`src/rtl/soc_miner_work_fetch_if.sv`:
```
// AXI4 read-address / read-data channel bundle between the work-fetch engine
// (master) and system memory (slave).
interface soc_miner_work_fetch_if #(
    parameter int MEMORY_DATA_WIDTH    = 64,
    parameter int MEMORY_ADDR_WIDTH    = 32,
    parameter int MEMORY_BUS_LEN_WIDTH = 4,
    parameter int MEMORY_ID_WIDTH      = 6
);
    logic                            m_memory_arvalid;
    logic                            m_memory_arready;
    logic [MEMORY_ADDR_WIDTH-1:0]    m_memory_araddr;
    logic [MEMORY_BUS_LEN_WIDTH-1:0] m_memory_arlen;
    logic [MEMORY_ID_WIDTH-1:0]      m_memory_arid;
    logic [2:0]                      m_memory_arsize;
    logic [1:0]                      m_memory_arburst;
    logic [1:0]                      m_memory_arlock;
    logic [3:0]                      m_memory_arcache;
    logic [2:0]                      m_memory_arprot;
    logic [3:0]                      m_memory_arqos;
    logic                            m_memory_rvalid;
    logic                            m_memory_rready;
    logic [MEMORY_DATA_WIDTH-1:0]    m_memory_rdata;
    logic                            m_memory_rlast;
    logic [1:0]                      m_memory_rresp;
    logic [MEMORY_ID_WIDTH-1:0]      m_memory_rid;

    // Every transfer completes on a cycle where valid && ready; valid never
    // waits on ready, and payload is held stable while valid && !ready.
    modport master (
        output m_memory_arvalid, m_memory_araddr, m_memory_arlen, m_memory_arid,
               m_memory_arsize, m_memory_arburst, m_memory_arlock, m_memory_arcache,
               m_memory_arprot, m_memory_arqos, m_memory_rready,
        input  m_memory_arready, m_memory_rvalid, m_memory_rdata, m_memory_rlast,
               m_memory_rresp, m_memory_rid
    );

    modport slave (
        input  m_memory_arvalid, m_memory_araddr, m_memory_arlen, m_memory_arid,
               m_memory_arsize, m_memory_arburst, m_memory_arlock, m_memory_arcache,
               m_memory_arprot, m_memory_arqos, m_memory_rready,
        output m_memory_arready, m_memory_rvalid, m_memory_rdata, m_memory_rlast,
               m_memory_rresp, m_memory_rid
    );
endinterface

```
`src/rtl/soc_miner_work_fetch.sv`:
```
// AXI4 read-burst engine streaming a contiguous work buffer into the hash datapath.
// Optional: define SOC_MINER_FETCH_BYTESWAP_EN to byte-reverse each 32-bit lane of word_data_o.
module soc_miner_work_fetch #(
    parameter int MEMORY_DATA_WIDTH    = 64,
    parameter int MEMORY_ADDR_WIDTH    = 32,
    parameter int MEMORY_BUS_LEN_WIDTH = 4,
    parameter int MEMORY_ID_WIDTH      = 6,
    parameter int FETCH_ID             = 0,
    parameter int BEATS_WIDTH          = 8
) (
    input  logic                         ACLK,
    input  logic                         ARESET,
    input  logic                         start_i,
    input  logic [MEMORY_ADDR_WIDTH-1:0] base_addr_i,
    input  logic [BEATS_WIDTH-1:0]       num_beats_i,
    output logic                         busy_o,
    output logic                         done_o,
    output logic                         error_o,
    soc_miner_work_fetch_if.master       mem,
    output logic                         word_valid_o,
    input  logic                         word_ready_i,
    output logic [MEMORY_DATA_WIDTH-1:0] word_data_o,
    output logic                         word_last_o,
    output logic [1:0]                   dbg_state_o
);
    localparam int DW    = MEMORY_DATA_WIDTH;
    localparam int AW    = MEMORY_ADDR_WIDTH;
    localparam int LW    = MEMORY_BUS_LEN_WIDTH;
    localparam int BW    = BEATS_WIDTH;
    localparam int BYTES = DW / 8;
    localparam int ALIGN = $clog2(BYTES);
    localparam int MAXB  = 2 ** LW;
    localparam logic [LW:0]   ONE_B = 1;
    localparam logic [BW-1:0] ONE_R = 1;

    typedef enum logic [1:0] {S_IDLE, S_ADDR, S_DATA, S_DONE} state_t;

    state_t          state_q, state_d;
    logic [AW-1:0]   addr_q, addr_d;
    logic [BW-1:0]   rem_q, rem_d;
    logic [LW:0]     blen_q, blen_d;
    logic [LW:0]     bcnt_q, bcnt_d;
    logic            done_q, done_d;
    logic            err_q, err_d;
    logic [DW:0]     fifo_q [2];
    logic [DW:0]     fifo_d [2];
    logic            wptr_q, wptr_d, rptr_q, rptr_d;
    logic [1:0]      cnt_q, cnt_d;

    logic            ar_valid, r_ready, r_fire, push, push_last, pop, burst_end;
    logic [31:0]     want_len, bnd_len;
    logic [LW:0]     burst_len;
    logic [DW-1:0]   word_raw;

    // Burst is capped by remaining work, the bus maximum, and the 4 KB page edge.
    always_comb begin
        want_len = 32'(rem_q);
        bnd_len  = (32'd4096 - 32'(addr_q[11:0])) >> ALIGN;
        if (want_len > 32'(MAXB)) want_len = 32'(MAXB);
        if (bnd_len < want_len)   want_len = bnd_len;
        burst_len = want_len[LW:0];
    end

    assign r_fire    = mem.m_memory_rvalid && r_ready;
    assign burst_end = (bcnt_q + ONE_B) == blen_q;

    always_comb begin
        state_d   = state_q;
        addr_d    = addr_q;
        rem_d     = rem_q;
        blen_d    = blen_q;
        bcnt_d    = bcnt_q;
        done_d    = 1'b0;
        err_d     = err_q;
        ar_valid  = 1'b0;
        r_ready   = 1'b0;
        push      = 1'b0;
        push_last = 1'b0;
        case (state_q)
            S_IDLE: begin
                if (start_i) begin
                    err_d = 1'b0;
                    if (num_beats_i == '0) begin
                        state_d = S_DONE;
                    end else begin
                        addr_d  = base_addr_i & ~AW'(BYTES - 1);
                        rem_d   = num_beats_i;
                        state_d = S_ADDR;
                    end
                end
            end
            S_ADDR: begin
                ar_valid = 1'b1;
                if (mem.m_memory_arready) begin
                    blen_d  = burst_len;
                    bcnt_d  = '0;
                    state_d = S_DATA;
                end
            end
            S_DATA: begin
                r_ready = (cnt_q != 2'd2);
                if (r_fire) begin
                    push      = 1'b1;
                    push_last = (rem_q == ONE_R);
                    rem_d     = rem_q - ONE_R;
                    bcnt_d    = bcnt_q + ONE_B;
                    // rlast is only cross-checked; the beat counters decide burst and job ends.
                    if (mem.m_memory_rresp != 2'b00 ||
                        mem.m_memory_rid != MEMORY_ID_WIDTH'(FETCH_ID) ||
                        mem.m_memory_rlast != burst_end)
                        err_d = 1'b1;
                    if (rem_q == ONE_R) begin
                        state_d = S_DONE;
                    end else if (burst_end) begin
                        addr_d  = addr_q + (AW'(blen_q) << ALIGN);
                        state_d = S_ADDR;
                    end
                end
            end
            S_DONE: begin
                if (cnt_q == 2'd0) begin
                    done_d  = 1'b1;
                    state_d = S_IDLE;
                end
            end
            default: state_d = S_IDLE;
        endcase
    end

    // Two-entry output buffer; rready already blocks pushes while full.
    always_comb begin
        pop    = (cnt_q != 2'd0) && word_ready_i;
        fifo_d = fifo_q;
        wptr_d = wptr_q;
        rptr_d = rptr_q;
        cnt_d  = cnt_q;
        if (push) begin
            fifo_d[wptr_q] = {push_last, mem.m_memory_rdata};
            wptr_d         = ~wptr_q;
        end
        if (pop) rptr_d = ~rptr_q;
        case ({push, pop})
            2'b10:   cnt_d = cnt_q + 2'd1;
            2'b01:   cnt_d = cnt_q - 2'd1;
            default: cnt_d = cnt_q;
        endcase
    end

    always_ff @(posedge ACLK or posedge ARESET) begin
        if (ARESET) begin
            state_q   <= S_IDLE;
            addr_q    <= '0;
            rem_q     <= '0;
            blen_q    <= '0;
            bcnt_q    <= '0;
            done_q    <= 1'b0;
            err_q     <= 1'b0;
            fifo_q[0] <= '0;
            fifo_q[1] <= '0;
            wptr_q    <= 1'b0;
            rptr_q    <= 1'b0;
            cnt_q     <= 2'd0;
        end else begin
            state_q   <= state_d;
            addr_q    <= addr_d;
            rem_q     <= rem_d;
            blen_q    <= blen_d;
            bcnt_q    <= bcnt_d;
            done_q    <= done_d;
            err_q     <= err_d;
            fifo_q[0] <= fifo_d[0];
            fifo_q[1] <= fifo_d[1];
            wptr_q    <= wptr_d;
            rptr_q    <= rptr_d;
            cnt_q     <= cnt_d;
        end
    end

    assign busy_o       = (state_q != S_IDLE);
    assign done_o       = done_q;
    assign error_o      = err_q;
    assign dbg_state_o  = state_q;
    assign word_valid_o = (cnt_q != 2'd0);
    assign {word_last_o, word_raw} = fifo_q[rptr_q];

`ifdef SOC_MINER_FETCH_BYTESWAP_EN
    always_comb begin
        word_data_o = '0;
        for (int l = 0; l < DW / 32; l++)
            for (int b = 0; b < 4; b++)
                word_data_o[l*32 + b*8 +: 8] = word_raw[l*32 + (3-b)*8 +: 8];
    end
`else
    assign word_data_o = word_raw;
`endif

    assign mem.m_memory_arvalid = ar_valid;
    assign mem.m_memory_araddr  = addr_q;
    assign mem.m_memory_arlen   = LW'(burst_len - ONE_B);
    assign mem.m_memory_arid    = MEMORY_ID_WIDTH'(FETCH_ID);
    assign mem.m_memory_arsize  = 3'(ALIGN);
    assign mem.m_memory_arburst = 2'b01;
    assign mem.m_memory_arlock  = 2'b00;
    assign mem.m_memory_arcache = 4'b0011;
    assign mem.m_memory_arprot  = 3'b000;
    assign mem.m_memory_arqos   = 4'b0000;
    assign mem.m_memory_rready  = r_ready;
endmodule

```
`src/flat_wrapper.sv`:
```
// flat-port wrapper written by rule: the top's interface ports become plain ports
module soc_miner_work_fetch_flat 
#(
    parameter int MEMORY_DATA_WIDTH    = 64,
    parameter int MEMORY_ADDR_WIDTH    = 32,
    parameter int MEMORY_BUS_LEN_WIDTH = 4,
    parameter int MEMORY_ID_WIDTH      = 6,
    parameter int FETCH_ID             = 0,
    parameter int BEATS_WIDTH          = 8
)
  (ACLK, ARESET, start_i, base_addr_i, num_beats_i, busy_o, done_o, error_o, word_valid_o, word_ready_i, word_data_o, word_last_o, dbg_state_o, mem_m_memory_arvalid, mem_m_memory_araddr, mem_m_memory_arlen, mem_m_memory_arid, mem_m_memory_arsize, mem_m_memory_arburst, mem_m_memory_arlock, mem_m_memory_arcache, mem_m_memory_arprot, mem_m_memory_arqos, mem_m_memory_rready, mem_m_memory_arready, mem_m_memory_rvalid, mem_m_memory_rdata, mem_m_memory_rlast, mem_m_memory_rresp, mem_m_memory_rid);
  soc_miner_work_fetch_if #(.MEMORY_DATA_WIDTH(MEMORY_DATA_WIDTH), .MEMORY_ADDR_WIDTH(MEMORY_ADDR_WIDTH), .MEMORY_BUS_LEN_WIDTH(MEMORY_BUS_LEN_WIDTH), .MEMORY_ID_WIDTH(MEMORY_ID_WIDTH)) mem_i ();
  input  logic ACLK;
  input  logic ARESET;
  input  logic start_i;
  input  logic [MEMORY_ADDR_WIDTH-1:0] base_addr_i;
  input  logic [BEATS_WIDTH-1:0] num_beats_i;
  output logic busy_o;
  output logic done_o;
  output logic error_o;
  output logic word_valid_o;
  input  logic word_ready_i;
  output logic [MEMORY_DATA_WIDTH-1:0] word_data_o;
  output logic word_last_o;
  output logic [1:0] dbg_state_o;
  output wire logic [$bits(mem_i.m_memory_arvalid)-1:0] mem_m_memory_arvalid;
  output wire logic [$bits(mem_i.m_memory_araddr)-1:0] mem_m_memory_araddr;
  output wire logic [$bits(mem_i.m_memory_arlen)-1:0] mem_m_memory_arlen;
  output wire logic [$bits(mem_i.m_memory_arid)-1:0] mem_m_memory_arid;
  output wire logic [$bits(mem_i.m_memory_arsize)-1:0] mem_m_memory_arsize;
  output wire logic [$bits(mem_i.m_memory_arburst)-1:0] mem_m_memory_arburst;
  output wire logic [$bits(mem_i.m_memory_arlock)-1:0] mem_m_memory_arlock;
  output wire logic [$bits(mem_i.m_memory_arcache)-1:0] mem_m_memory_arcache;
  output wire logic [$bits(mem_i.m_memory_arprot)-1:0] mem_m_memory_arprot;
  output wire logic [$bits(mem_i.m_memory_arqos)-1:0] mem_m_memory_arqos;
  output wire logic [$bits(mem_i.m_memory_rready)-1:0] mem_m_memory_rready;
  input wire logic [$bits(mem_i.m_memory_arready)-1:0] mem_m_memory_arready;
  input wire logic [$bits(mem_i.m_memory_rvalid)-1:0] mem_m_memory_rvalid;
  input wire logic [$bits(mem_i.m_memory_rdata)-1:0] mem_m_memory_rdata;
  input wire logic [$bits(mem_i.m_memory_rlast)-1:0] mem_m_memory_rlast;
  input wire logic [$bits(mem_i.m_memory_rresp)-1:0] mem_m_memory_rresp;
  input wire logic [$bits(mem_i.m_memory_rid)-1:0] mem_m_memory_rid;
  assign mem_m_memory_arvalid = mem_i.m_memory_arvalid;
  assign mem_m_memory_araddr = mem_i.m_memory_araddr;
  assign mem_m_memory_arlen = mem_i.m_memory_arlen;
  assign mem_m_memory_arid = mem_i.m_memory_arid;
  assign mem_m_memory_arsize = mem_i.m_memory_arsize;
  assign mem_m_memory_arburst = mem_i.m_memory_arburst;
  assign mem_m_memory_arlock = mem_i.m_memory_arlock;
  assign mem_m_memory_arcache = mem_i.m_memory_arcache;
  assign mem_m_memory_arprot = mem_i.m_memory_arprot;
  assign mem_m_memory_arqos = mem_i.m_memory_arqos;
  assign mem_m_memory_rready = mem_i.m_memory_rready;
  assign mem_i.m_memory_arready = mem_m_memory_arready;
  assign mem_i.m_memory_rvalid = mem_m_memory_rvalid;
  assign mem_i.m_memory_rdata = mem_m_memory_rdata;
  assign mem_i.m_memory_rlast = mem_m_memory_rlast;
  assign mem_i.m_memory_rresp = mem_m_memory_rresp;
  assign mem_i.m_memory_rid = mem_m_memory_rid;
  soc_miner_work_fetch #(.MEMORY_DATA_WIDTH(MEMORY_DATA_WIDTH), .MEMORY_ADDR_WIDTH(MEMORY_ADDR_WIDTH), .MEMORY_BUS_LEN_WIDTH(MEMORY_BUS_LEN_WIDTH), .MEMORY_ID_WIDTH(MEMORY_ID_WIDTH), .FETCH_ID(FETCH_ID), .BEATS_WIDTH(BEATS_WIDTH)) u_core (.ACLK(ACLK), .ARESET(ARESET), .start_i(start_i), .base_addr_i(base_addr_i), .num_beats_i(num_beats_i), .busy_o(busy_o), .done_o(done_o), .error_o(error_o), .mem(mem_i), .word_valid_o(word_valid_o), .word_ready_i(word_ready_i), .word_data_o(word_data_o), .word_last_o(word_last_o), .dbg_state_o(dbg_state_o));
endmodule
```
`config.mk`:
```
export PLATFORM = ihp-sg13g2
export DESIGN_NAME = soc_miner_work_fetch_flat
export DESIGN_NICKNAME = d
export VERILOG_FILES = /design/src/rtl/soc_miner_work_fetch_if.sv /design/src/rtl/soc_miner_work_fetch.sv /design/src/flat_wrapper.sv
export SDC_FILE = /design/constraint.sdc
export NUM_CORES = 1
export LEC_CHECK = 0
export BUFFER_PORTS_ARGS = -buffer_cell sg13g2_buf_2
export CORE_MARGIN = 22
export CORE_UTILIZATION = 56
export CTS_BUF_LIST = sg13g2_buf_4
export DETAILED_ROUTE_END_ITERATION = 10
export GPL_TIMING_DRIVEN = 0
export HOLD_SLACK_MARGIN = 0.06
export PLACE_DENSITY = 0.84
export SETUP_SLACK_MARGIN = 0.5
export SLEW_MARGIN = 20
export SYNTH_ARGS = -nofsm -noshare
export SYNTH_HDL_FRONTEND = slang
export SYNTH_SLANG_ARGS = --single-unit
```
`constraint.sdc`:
```
create_clock -name ACLK -period 3.7 [get_ports ACLK]
set_input_delay 0 -clock ACLK [delete_from_list [all_inputs] [get_ports ACLK]]
set_output_delay 0 -clock ACLK [all_outputs]
set_load 0.03 [all_outputs]
```
==> impl_metrics.ini, run 1 <==
[placement]
dp_hpwl_mm = 34.4
finalWeightedCongestion = 0.583
place.port_buffers = 221
post-place-ws_ps = 1180

[clock_tree]
clk_root_buffer_cell = sg13g2_buf_4
cts_hold_buf = 108
cts_sinks = 185
cts_htree_levels = 5
clock_tree_from_tritoncts = built
cts_resized = 0
cts_buffer_depth = 3
cts_inserted_buffers = 49
postCtsSetupRepairBufs = 0
clk_transition_reported_paths_ps = 50
clkLatencyLatePin_ps = 410

[floorplan]
die_area_um2 = 49000
floorplan.die.width_um = 221
coreArea_um2 = 30800
initial_utilization = 0.571
core.rowCount = 46
num_tap_cells = 0
io_pins = 252
height_of_the_die_um = 221

[pwr]
power.density_nw_per_um2 = 423
total_power_w = 0.00968
ir_worst_vdd_uv = 5430
leakage_nw = 705

[setup_path]
critical_path.reg2reg.endpoint = u_core.fifo_q[12]
cp_slowest_cell = sg13g2_buf_1
r2r_slack_ps = 1110
required_ps = 3980
critical_path.reg2reg.startpoint = u_core.dbg_state_o[1]
end_kind = flip-flop
worst_path_most_repeated_cell = sg13g2_buf_1
timing.critical_path.cells = buf_4 > buf_1 > nand2b_1 > o21ai_1 > nand3_1 > buf_2 > buf_1 > nor2_1 > buf_2 > buf_1 > nand2_1 > buf_4 > buf_1 > buf_4 > buf_1 > mux2_1
reg2regPathDepth = 16
path_max_fanout = 8
path_class = reg -> reg
setup.worst_path.start_class = flip-flop
cpPeakStageDelay_ps = 230
critPathArrivalTime_ps = 2870

[sta]
setup_viol = 0
timing_worst_slew_pin_value_ps = 349
number_of_max_fanout_violations_in_the_final_report = 1
timing_max_transition_violations_final = 0
final.setup_skew_ps = 17.8
fin_tns_setup_ps = 0
final_worst_path_setup_slack_ps = 1110
hold_violations = 0
worst_slack_on_hold_paths_ps = 151
relSlewSlack = 0.861
finalWorstPathRequiredPeriod_ps = 2590
unrepaired_setup_endpoints_after_global_routing = no
fmax_ghz = 0.386
finalCritPeriodShare = 0.700

[finish]
area.sequential_um2 = 9060
num_antenna_cells = 0
num-nets-final = 1507
final_core_utilization = 0.743
syn2layout_area_growth_pct = 30.1
final_layout_size_suffix_gt1_frac = 0.228
fillers = 1165
multiInputGateArea_um2 = 7410

[min_path]
min_from = word_ready_i
worstHoldPathCells = 3
hold_path.class = in -> reg
hold-path-endpoint = u_core.cnt_q[1]

[drt]
vias_per_cell = 6.58
drc = 0
route.antenna.remaining_nets = 0
drt_iter0_drc = 564
detailroute.via_count = 9163
drt_wl_total_mm = 50.1
drt-wirelength-per-cell_um = 36.0
drt_pass1_iterations = 5

[synth]
yosysUniqueCellTypes = 35
yosysSeqAreaShare = 0.515
synth.cell_area_um2 = 17600
synth-warning-count = 1
synth_area_per_cell_um2 = 19.5
synth.area.top_cells = sg13g2_dfrbpq_1, sg13g2_mux2_1, sg13g2_o21ai_1
yosys_register_bits = 185
synth_cells = 901
yosysTopAreaCellShare = 0.515
dominantRegCellSynth = sg13g2_dfrbpq_1
synth_top_area_cell = sg13g2_dfrbpq_1

[grt]
busiest_layer = Metal2
wire_length_of_the_first_global_routing_pass_mm = 73.0
grt_max_degree = 17
grt_remaining_overflow = 0
grt_use_metal3 = 0.200
grt_pass1_vias = 9211
grt_antenna_before_repair = 0
gr_layer_usage_metal2 = 0.344
groute.usage.overall = 0.134
grt_use_metal4 = 0.00876

[flow_run]
max_cap_violations = 0

[status]
violations = fanout limit
run_status = finished with violations
sequential cells by signal (all words and copies together) (netlist names), 2 cells and up:
register / flops
u_core.bcnt_q: 5
u_core.rem_q: 8
u_core.dbg_state_o: 2
u_core.fifo_q: 130
u_core.mem.m_memory_araddr: 29
u_core.cnt_q: 2
u_core.blen_q: 5
logic make-up (layout without fill, tap and decap cells):
group,after synthesis,after routing,synth area share
AO/OA/AOI/OAI,131,131,0.0750
XOR/XNOR,18,18,0.0148
buffers and inverters,124,591,0.0631
flip-flops,185,185,0.515
multiplexers,197,197,0.203
other,2,27,0.000825
AND/OR/NAND/NOR,244,244,0.128
how the worst max path moves through the flow:
stage | start | slack [ps] | endpoint | cells past startpoint
3_3_place_gp | ARESET | 1230 | u_core.mem.m_memory_araddr[3] | 2
4_1_cts | u_core.dbg_state_o[1] | 1150 | u_core.fifo_q[10] | 16
5_1_grt | u_core.dbg_state_o[1] | 880 | u_core.fifo_q[12] | 16
2_1_floorplan | ARESET | 1900 | u_core.bcnt_q[0] | 1
6_report | u_core.dbg_state_o[1] | 1110 | u_core.fifo_q[12] | 16
3_5_place_dp | u_core.dbg_state_o[1] | 1180 | u_core.fifo_q[10] | 16
stage by stage:
stage | std cells | instance area [um2]
floorplan | 926 | 17800
global placement | 1147 | 19800
detailed placement | 1229 | 20400
CTS | 1393 | 22900
global route | 1393 | 22900
finish | 1393 | 22900
layout make-up:
cell class	count	area share
Buffer	104	0.0437
Clock buffer	49	0.0311
Tie cell	27	0.00856
Inverter	20	0.00483
Clock inverter	7	0.00166
Sequential cell	185	0.396
Timing Repair Buffer	411	0.191
Multi-Input combinational cell	590	0.324
Yosys cell counts (all sizes together) (11+ instances only):
| cell type | count |
|---|---|
| nand2 | 41 |
| nand4 | 18 |
| nor3 | 12 |
| and2 | 19 |
| and4 | 11 |
| inv | 20 |
| a22oi | 24 |
| nand2b | 11 |
| xnor2 | 11 |
| mux2 | 197 |
| o21ai | 56 |
| a221oi | 13 |
| nor4 | 11 |
| nor2 | 56 |
| buf | 104 |
| a21oi | 33 |
| nand3 | 33 |
| dfrbpq | 185 |
metal layers:
metal	routed length (um)	vias up	share of wire
Metal1	-	4287	-
Metal2	25600	4448	0.51
Metal3	21400	420	0.43
Metal4	3040	8	0.061
Metal5	66	-	0.0013
critical path: cells and delay by family, from the launching register on:
kind	cells	cell delay (ps)
AOI/OAI and AO/OA	1	70
buffers and inverters	10	1570
DFF	1	200
muxes	1	230
and+or+nand+nor	4	400
placed cells by master, fill, tap and decap left out, drive strengths merged, types with 22 or more instances in the layout:
master	n
buf	456
mux2	197
dfrbpq	185
nand2	41
tielo	22
a22oi	24
o21ai	56
inv	27
nor2	56
a21oi	33
nand3	33
dlygate4sd3	108
report_power, final:
part / switching (W) / internal (W) / total [W]
sequential: 0.000417 / 0.00402 / 0.00444
clock: 0.000525 / 0.000492 / 0.00102
combinational: 0.00239 / 0.00183 / 0.00422
total: 0.00333 / 0.00634 / 0.00968
No activity file was read; power rests on OpenSTA's default activity.
==> run 2, diff against run 1 <==
--- a/config.mk
+++ b/config.mk
@@ -7,12 +7,12 @@
 export LEC_CHECK = 0
 export BUFFER_PORTS_ARGS = -buffer_cell sg13g2_buf_2
 export CORE_MARGIN = 22
-export CORE_UTILIZATION = 56
+export CORE_UTILIZATION = 50
 export CTS_BUF_LIST = sg13g2_buf_4
 export DETAILED_ROUTE_END_ITERATION = 10
 export GPL_TIMING_DRIVEN = 0
 export HOLD_SLACK_MARGIN = 0.06
-export PLACE_DENSITY = 0.84
+export PLACE_DENSITY = 0.79
 export SETUP_SLACK_MARGIN = 0.5
 export SLEW_MARGIN = 20
 export SYNTH_ARGS = -nofsm -noshare
==> constraint.sdc (replaced) <==
create_clock -name ACLK -period 2.3 [get_ports ACLK]
set_input_delay 0 -clock ACLK [delete_from_list [all_inputs] [get_ports ACLK]]
set_output_delay 0 -clock ACLK [all_outputs]
set_load 0.03 [all_outputs]
==> run 2 against run 1 <==
Compared with the run above:
- the flow still finishes with violations (fanout limit)
- worst hold slack worse by 22 ps
- clock skew down 3.7 ps
- cell area up 5.0%
- via count about the same
==> impl_metrics.ini, run 2 (synthesis results as in run 1) <==
[status]
run_status = finished with violations
violations = fanout limit

[sta]
worst_slack_on_hold_paths_ps = 129
finalWorstPathRequiredPeriod_ps = 1830
fmax_ghz = 0.545
number_of_max_fanout_violations_in_the_final_report = 1
final.setup_skew_ps = 14.1
setup_viol = 0
relSlewSlack = 0.860
finalCritPeriodShare = 0.797
timing_max_transition_violations_final = 0
unrepaired_setup_endpoints_after_global_routing = yes
timing_worst_slew_pin_value_ps = 351
hold_violations = 0
fin_tns_setup_ps = 0

[drt]
detailroute.via_count = 9154
drt-wirelength-per-cell_um = 33.5
drc = 0
route.antenna.remaining_nets = 0
drt_wl_total_mm = 48.8
drt-metal2-wl_mm = 25.0
vias_per_cell = 6.30
detailroute.wirelength.metal4_mm = 2.66
route.metal3.wl_mm = 21.0
maxUsedRoutingLayer = Metal5
drt_pass1_iterations = 5
drt_iter0_drc = 574

[setup_path]
path_max_fanout = 5
critPathArrivalTime_ps = 1830
end_kind = primary output
path_class = reg -> out
setup.worst_path.start_class = flip-flop
required_ps = 2300
reg2regPathDepth = 11

[finish]
num-nets-final = 1568
regMostFlops = u_core.fifo_q
num_antenna_cells = 0
top_library_cells_by_usage_in_the_layout_fill_and_taps_aside = sg13g2_buf_2, sg13g2_mux2_1, sg13g2_dfrbpq_1, sg13g2_buf_1, sg13g2_dlygate4sd3_1
largest_reg_flops = 130
mostFrequentLayoutCell = sg13g2_buf_2
syn2layout_area_growth_pct = 36.5
final_layout_size_suffix_gt1_frac = 0.268

[floorplan]
io_pins = 252
coreArea_um2 = 34700
num_tap_cells = 0
initial_utilization = 0.508
core.rowCount = 49
floorplan.die.width_um = 232
die_area_um2 = 53600
height_of_the_die_um = 232

[grt]
wire_length_of_the_first_global_routing_pass_mm = 70.9
groute.usage.overall = 0.116
grt_max_degree = 17
grt_antenna_before_repair = 0
grt_remaining_overflow = 0
grt_pass1_vias = 9101

[clock_tree]
clock_tree_from_tritoncts = built
cts_htree_levels = 5
cts_buffer_depth = 3
clk_transition_reported_paths_ps = 50
cts_inserted_buffers = 49
clk_root_buffer_cell = sg13g2_buf_4
clkLatencyLatePin_ps = 400
cts_sinks = 185

[min_path]
hold_path.class = in -> reg
worstHoldPathCells = 3

[pwr]
total_power_w = 0.0159
power.density_nw_per_um2 = 662
leakage_nw = 889
ir_worst_vdd_uv = 8370

[placement]
dp_hpwl_mm = 34.6
place.port_buffers = 221
finalWeightedCongestion = 0.592

[flow_run]
max_cap_violations = 0
[run 2: cell count changes in the layout (fill, tap and decap cells not counted), moves of 7 or more]
cell           change
sg13g2_buf_16      +7
sg13g2_buf_8      +14
sg13g2_buf_4       +9
sg13g2_buf_1       +7
sg13g2_buf_2      +22
[run 2: per-stage QoR]
stage               cells  setup slack (ps)  cell area (um2)   util
floorplan             926               642            17800      -
global placement     1147               518            19800  0.571
detailed placement   1230              -275            20400  0.588
CTS                  1425               450            23500  0.676
global route         1454               332            24000  0.693
finish               1454               466            24000  0.693
[run 2: what timing repair did]
action | in CTS | in global routing
setup buffers | 29 | 29
hold endpoints to repair | 180 | 0
pin swaps | 11 | 18
hold buffers | 110 | 0
cloned | 0 | 0
gates resized for setup | 66 | 53
endpoints found under the setup margin | 200 | 164
[run 2: path summary, 6_finish.rpt]
path / startpoint / endpoint / slack [ps]
max: u_core.mem.m_memory_araddr[4] / mem_m_memory_arlen[3] / 470
min: word_ready_i / u_core.cnt_q[1] / 130
max reg2reg: u_core.mem.m_memory_araddr[4] / u_core.mem.m_memory_araddr[31] / 470
min reg2reg: u_core.fifo_q[64] / u_core.fifo_q[64] / 290
max in group asynchronous: ARESET / u_core.fifo_q[32] / 1280
min in group asynchronous: ARESET / u_core.mem.m_memory_araddr[5] / 400
[run 2: area by class of cell]
type	count	area, um2
Fill cell	1445	10600
Multi-Input combinational cell	590	7470
Buffer	104	1130
Timing Repair Buffer	472	5300
Inverter	20	116
Sequential cell	185	9070
Clock buffer	49	711
Tie cell	27	196
Clock inverter	7	38.1
[run 2: where the power goes]
part	switching [W]	total, W	internal, W
Clock	0.000810	0.00160	0.000790
Sequential	0.000608	0.00709	0.00648
Combinational	0.00391	0.00723	0.00332
[run 2: worst max-delay path: stages, from the launching register on]
cell,delay [ps]
sg13g2_dfrbpq_2,200
sg13g2_buf_8,80
sg13g2_buf_16,70
sg13g2_or3_1,160
sg13g2_buf_8,90
sg13g2_xnor2_1,100
sg13g2_a21oi_1,90
sg13g2_o21ai_1,90
sg13g2_and3_1,100
sg13g2_buf_2,90
sg13g2_a22oi_1,90
sg13g2_xor2_1,150
sg13g2_buf_2,150
[run 2: metal layers]
| layer | vias up | global-route usage |
|---|---|---|
| Metal1 | 4412 | - |
| Metal3 | 419 | 0.178 |
| Metal5 | - | 0 |
| Metal4 | 19 | 0.00504 |
| Metal2 | 4304 | 0.293 |
==> run 3, diff against run 2 <==
--- a/config.mk
+++ b/config.mk
@@ -5,6 +5,7 @@
 export SDC_FILE = /design/constraint.sdc
 export NUM_CORES = 1
 export LEC_CHECK = 0
+export ABC_AREA = 1
 export BUFFER_PORTS_ARGS = -buffer_cell sg13g2_buf_2
 export CORE_MARGIN = 22
 export CORE_UTILIZATION = 50
@@ -12,7 +13,7 @@
 export DETAILED_ROUTE_END_ITERATION = 10
 export GPL_TIMING_DRIVEN = 0
 export HOLD_SLACK_MARGIN = 0.06
-export PLACE_DENSITY = 0.79
+export PLACE_DENSITY = 0.8
 export SETUP_SLACK_MARGIN = 0.5
 export SLEW_MARGIN = 20
 export SYNTH_ARGS = -nofsm -noshare
==> constraint.sdc (replaced) <==
create_clock -name ACLK -period 1.6 [get_ports ACLK]
set_input_delay 0 -clock ACLK [delete_from_list [all_inputs] [get_ports ACLK]]
set_output_delay 0 -clock ACLK [all_outputs]
set_load 0.03 [all_outputs]
==> run 3 against run 2 <==
Compared with the run above:
- cell count rose by 20%
- non-clock buffer count rose by 97
- clock-buffer cell count unchanged
- global-route usage increased by 1.9 points
- power is 69% higher
- largest cell class is now non-clock buffers
- utilization increased by 16 points
- the run ends with fanout limit, setup timing unresolved
- critical path type is now reg -> reg
- wire length rose by 31%
- largest power group unchanged
- clock power up 56%
- flip-flop and latch count stayed put
- cell area grew 19%
- synthesized cell count grew 19%
==> impl_metrics.ini, run 3 <==
[min_path]
hold-path-endpoint = u_core.bcnt_q[1]
min_from = mem_m_memory_rvalid
hold_path.class = in -> reg
worstHoldPathCells = 5

[floorplan]
core.rowCount = 48
num_tap_cells = 0
coreArea_um2 = 33400
height_of_the_die_um = 229
io_pins = 252
initial_utilization = 0.509
die_area_um2 = 52300
floorplan.die.width_um = 229

[setup_path]
worst_path_most_repeated_cell = sg13g2_buf_1
cp_slowest_cell = sg13g2_dfrbpq_2
crit_family = buffers and inverters
path_class = reg -> reg
path_max_fanout = 4
reg2regPathDepth = 30
critical_path.reg2reg.endpoint = u_core.rem_q[4]
setup.worst_path.start_class = flip-flop
critPathArrivalTime_ps = 2760
r2r_slack_ps = -870
cpPeakStageDelay_ps = 210
end_kind = flip-flop
worst-path-buf-inv = 24
required_ps = 1890
critical_path.reg2reg.startpoint = u_core.rem_q[2]

[finish]
syn2layout_area_growth_pct = 67.6
top_library_cells_by_usage_in_the_layout_fill_and_taps_aside = sg13g2_buf_2, sg13g2_o21ai_1, sg13g2_dfrbpq_1, sg13g2_buf_1, sg13g2_inv_1
num_antenna_cells = 0
mostFrequentLayoutCell = sg13g2_buf_2
largest_reg_flops = 130
num-nets-final = 1853
fillers = 888
design_area_um2 = 28600
final_layout_size_suffix_gt1_frac = 0.354
regMostFlops = u_core.fifo_q
area.sequential_um2 = 9080
multiInputGateArea_um2 = 7000

[drt]
drt_wl_total_mm = 64.0
route.antenna.remaining_nets = 0
drc = 0
drt-wirelength-per-cell_um = 36.7
maxUsedRoutingLayer = Metal5
detailroute.wirelength.metal4_mm = 8.55
drt-metal2-wl_mm = 33.0
vias_per_cell = 6.55
drt_pass1_iterations = 5
drt_iter0_drc = 1124
detailroute.via_count = 11400
route.metal3.wl_mm = 22.3

[synth]
synth.cell_area_um2 = 17000
post-synth-top-count-cell = sg13g2_nand2_1
synth_top_area_cell = sg13g2_dfrbpq_1
post_synth_and_or_nand_nor_area_fraction = 0.149
yosysSeqAreaShare = 0.532
dominantRegCellSynth = sg13g2_dfrbpq_1
synth-xor-area-share = 0.0273
yosysUniqueCellTypes = 33
synth-warning-count = 1
yosysTopAreaCellShare = 0.532
synth_area_per_cell_um2 = 16.0
synth.area.top_cells = sg13g2_dfrbpq_1, sg13g2_o21ai_1, sg13g2_nand2_1
synth_compound_gate_area_share = 0.132
synth_comb_area_leader = simple AND/OR/NAND/NOR gates
yosys_register_bits = 185
post_synth_mux_area_share = 0.0703
synth_cells = 1068
synth.top_cells.by_count = sg13g2_nand2_1, sg13g2_o21ai_1, sg13g2_dfrbpq_1

[grt]
grt_antenna_before_repair = 0
grt_max_degree = 17
groute.usage.overall = 0.135
wire_length_of_the_first_global_routing_pass_mm = 79.9
grt_remaining_overflow = 0
grt_pass1_vias = 10200

[clock_tree]
cts_sinks = 185
cts_htree_levels = 5
clock_tree_from_tritoncts = built
clk_root_buffer_cell = sg13g2_buf_4
cts_hold_buf = 113
cts_buffer_depth = 3
cts_inserted_buffers = 49
clkLatencyLatePin_ps = 420
clk_transition_reported_paths_ps = 50

[sta]
final_worst_path_setup_slack_ps = -872
finalCritPeriodShare = 1.55
finalWorstPathRequiredPeriod_ps = 2470
relSlewSlack = 0.875
setup_viol = 177
number_of_max_fanout_violations_in_the_final_report = 1
final.setup_skew_ps = 25.1
unrepaired_setup_endpoints_after_global_routing = yes
timing_max_transition_violations_final = 0
timing_worst_slew_pin_value_ps = 314
hold_violations = 0
fmax_ghz = 0.404

[flow_run]
max_cap_violations = 0

[status]
run_status = finished with violations
violations = fanout limit, setup timing

[placement]
post-place-ws_ps = -942
place_area_um2 = 20700
dp_hpwl_mm = 33.3
finalWeightedCongestion = 0.565
place.port_buffers = 221

[pwr]
ir_worst_vdd_uv = 12600
leakage_nw = 682
power.density_nw_per_um2 = 940
-- run 3: cell types whose count changed after synthesis, moves of 14 or more --
| cell | change |
|---|---|
| sg13g2_nand2_1 | +156 |
| sg13g2_nor2_1 | -15 |
| sg13g2_and2_1 | -14 |
| sg13g2_inv_1 | +115 |
| sg13g2_o21ai_1 | +133 |
| sg13g2_buf_2 | -20 |
| sg13g2_mux2_1 | -131 |
-- run 3: cell families after synthesis --
group                     after synthesis
xor gates and xnor gates               32
and+or+nand+nor                       318
other                                   2
buffers and inverters                 222
AOI/OAI and AO/OA                     243
muxes                                  66
DFF                                   185
-- run 3: tightest hold or removal path: stages --
cell and delay, ps:
sg13g2_buf_2 60, sg13g2_nand2_2 50, sg13g2_buf_8 80, sg13g2_buf_1 180, sg13g2_o21ai_1 80
-- run 3: what timing repair did --
item | in CTS | in global routing
gates resized for setup | 246 | 232
endpoints found under the hold margin | 179 | 7
setup buffers | 124 | 50
setup endpoints to repair | 253 | 255
pin swaps | 52 | 59
-- run 3: per-layer routing --
metal   track usage  vias up
Metal4       0.0130       25
Metal3        0.173     1019
Metal2        0.379     5445
Metal1            -     4915
Metal5            0        -
-- run 3: report_power, final --
group          total, W  switching (W)  internal (W)
clock           0.00250        0.00135       0.00114
combinational    0.0142        0.00706       0.00709
sequential       0.0102        0.00109       0.00910
total            0.0268        0.00950        0.0173
-- run 3: how the worst max path moves through the flow --
stage                                              from                             end  slack, ps  cells past startpoint
after floorplan           u_core.mem.m_memory_araddr[4]  u_core.mem.m_memory_araddr[29]       -250                     18
final                                   u_core.rem_q[2]                 u_core.rem_q[4]       -870                     30
after CTS                               u_core.rem_q[3]           mem_m_memory_arlen[3]       -460                     16
after global routing                    u_core.rem_q[0]           mem_m_memory_arlen[3]       -970                     17
after detailed placement          u_core.dbg_state_o[1]  u_core.mem.m_memory_araddr[18]       -940                     21
after global placement                 u_core.blen_q[0]  u_core.mem.m_memory_araddr[27]       -420                     16
-- run 3: metrics by stage --
stage	setup TNS, ps	power [W]	hold slack (ps)	std cells	utilization
2_1_floorplan	-3850	0.0159	108	1093	-
3_3_place_gp	-7240	0.0183	177	1314	0.601
3_5_place_dp	-113590	0.0188	180	1396	0.618
4_1_cts	-15230	0.0236	39.3	1691	0.787
5_1_grt	-74310	0.0277	44.6	1741	0.854
6_report	-61410	0.0268	73.7	1741	0.854
-- run 3: final cells by class --
class                   count  area share
flip-flops and latches    185       0.318
repair buffers            590       0.301
multi-input cells         659       0.245
plain buffers              83      0.0734
inverters                 139      0.0287
clock buffers              49      0.0249
tie cells                  27     0.00686
clock inverters             9     0.00172
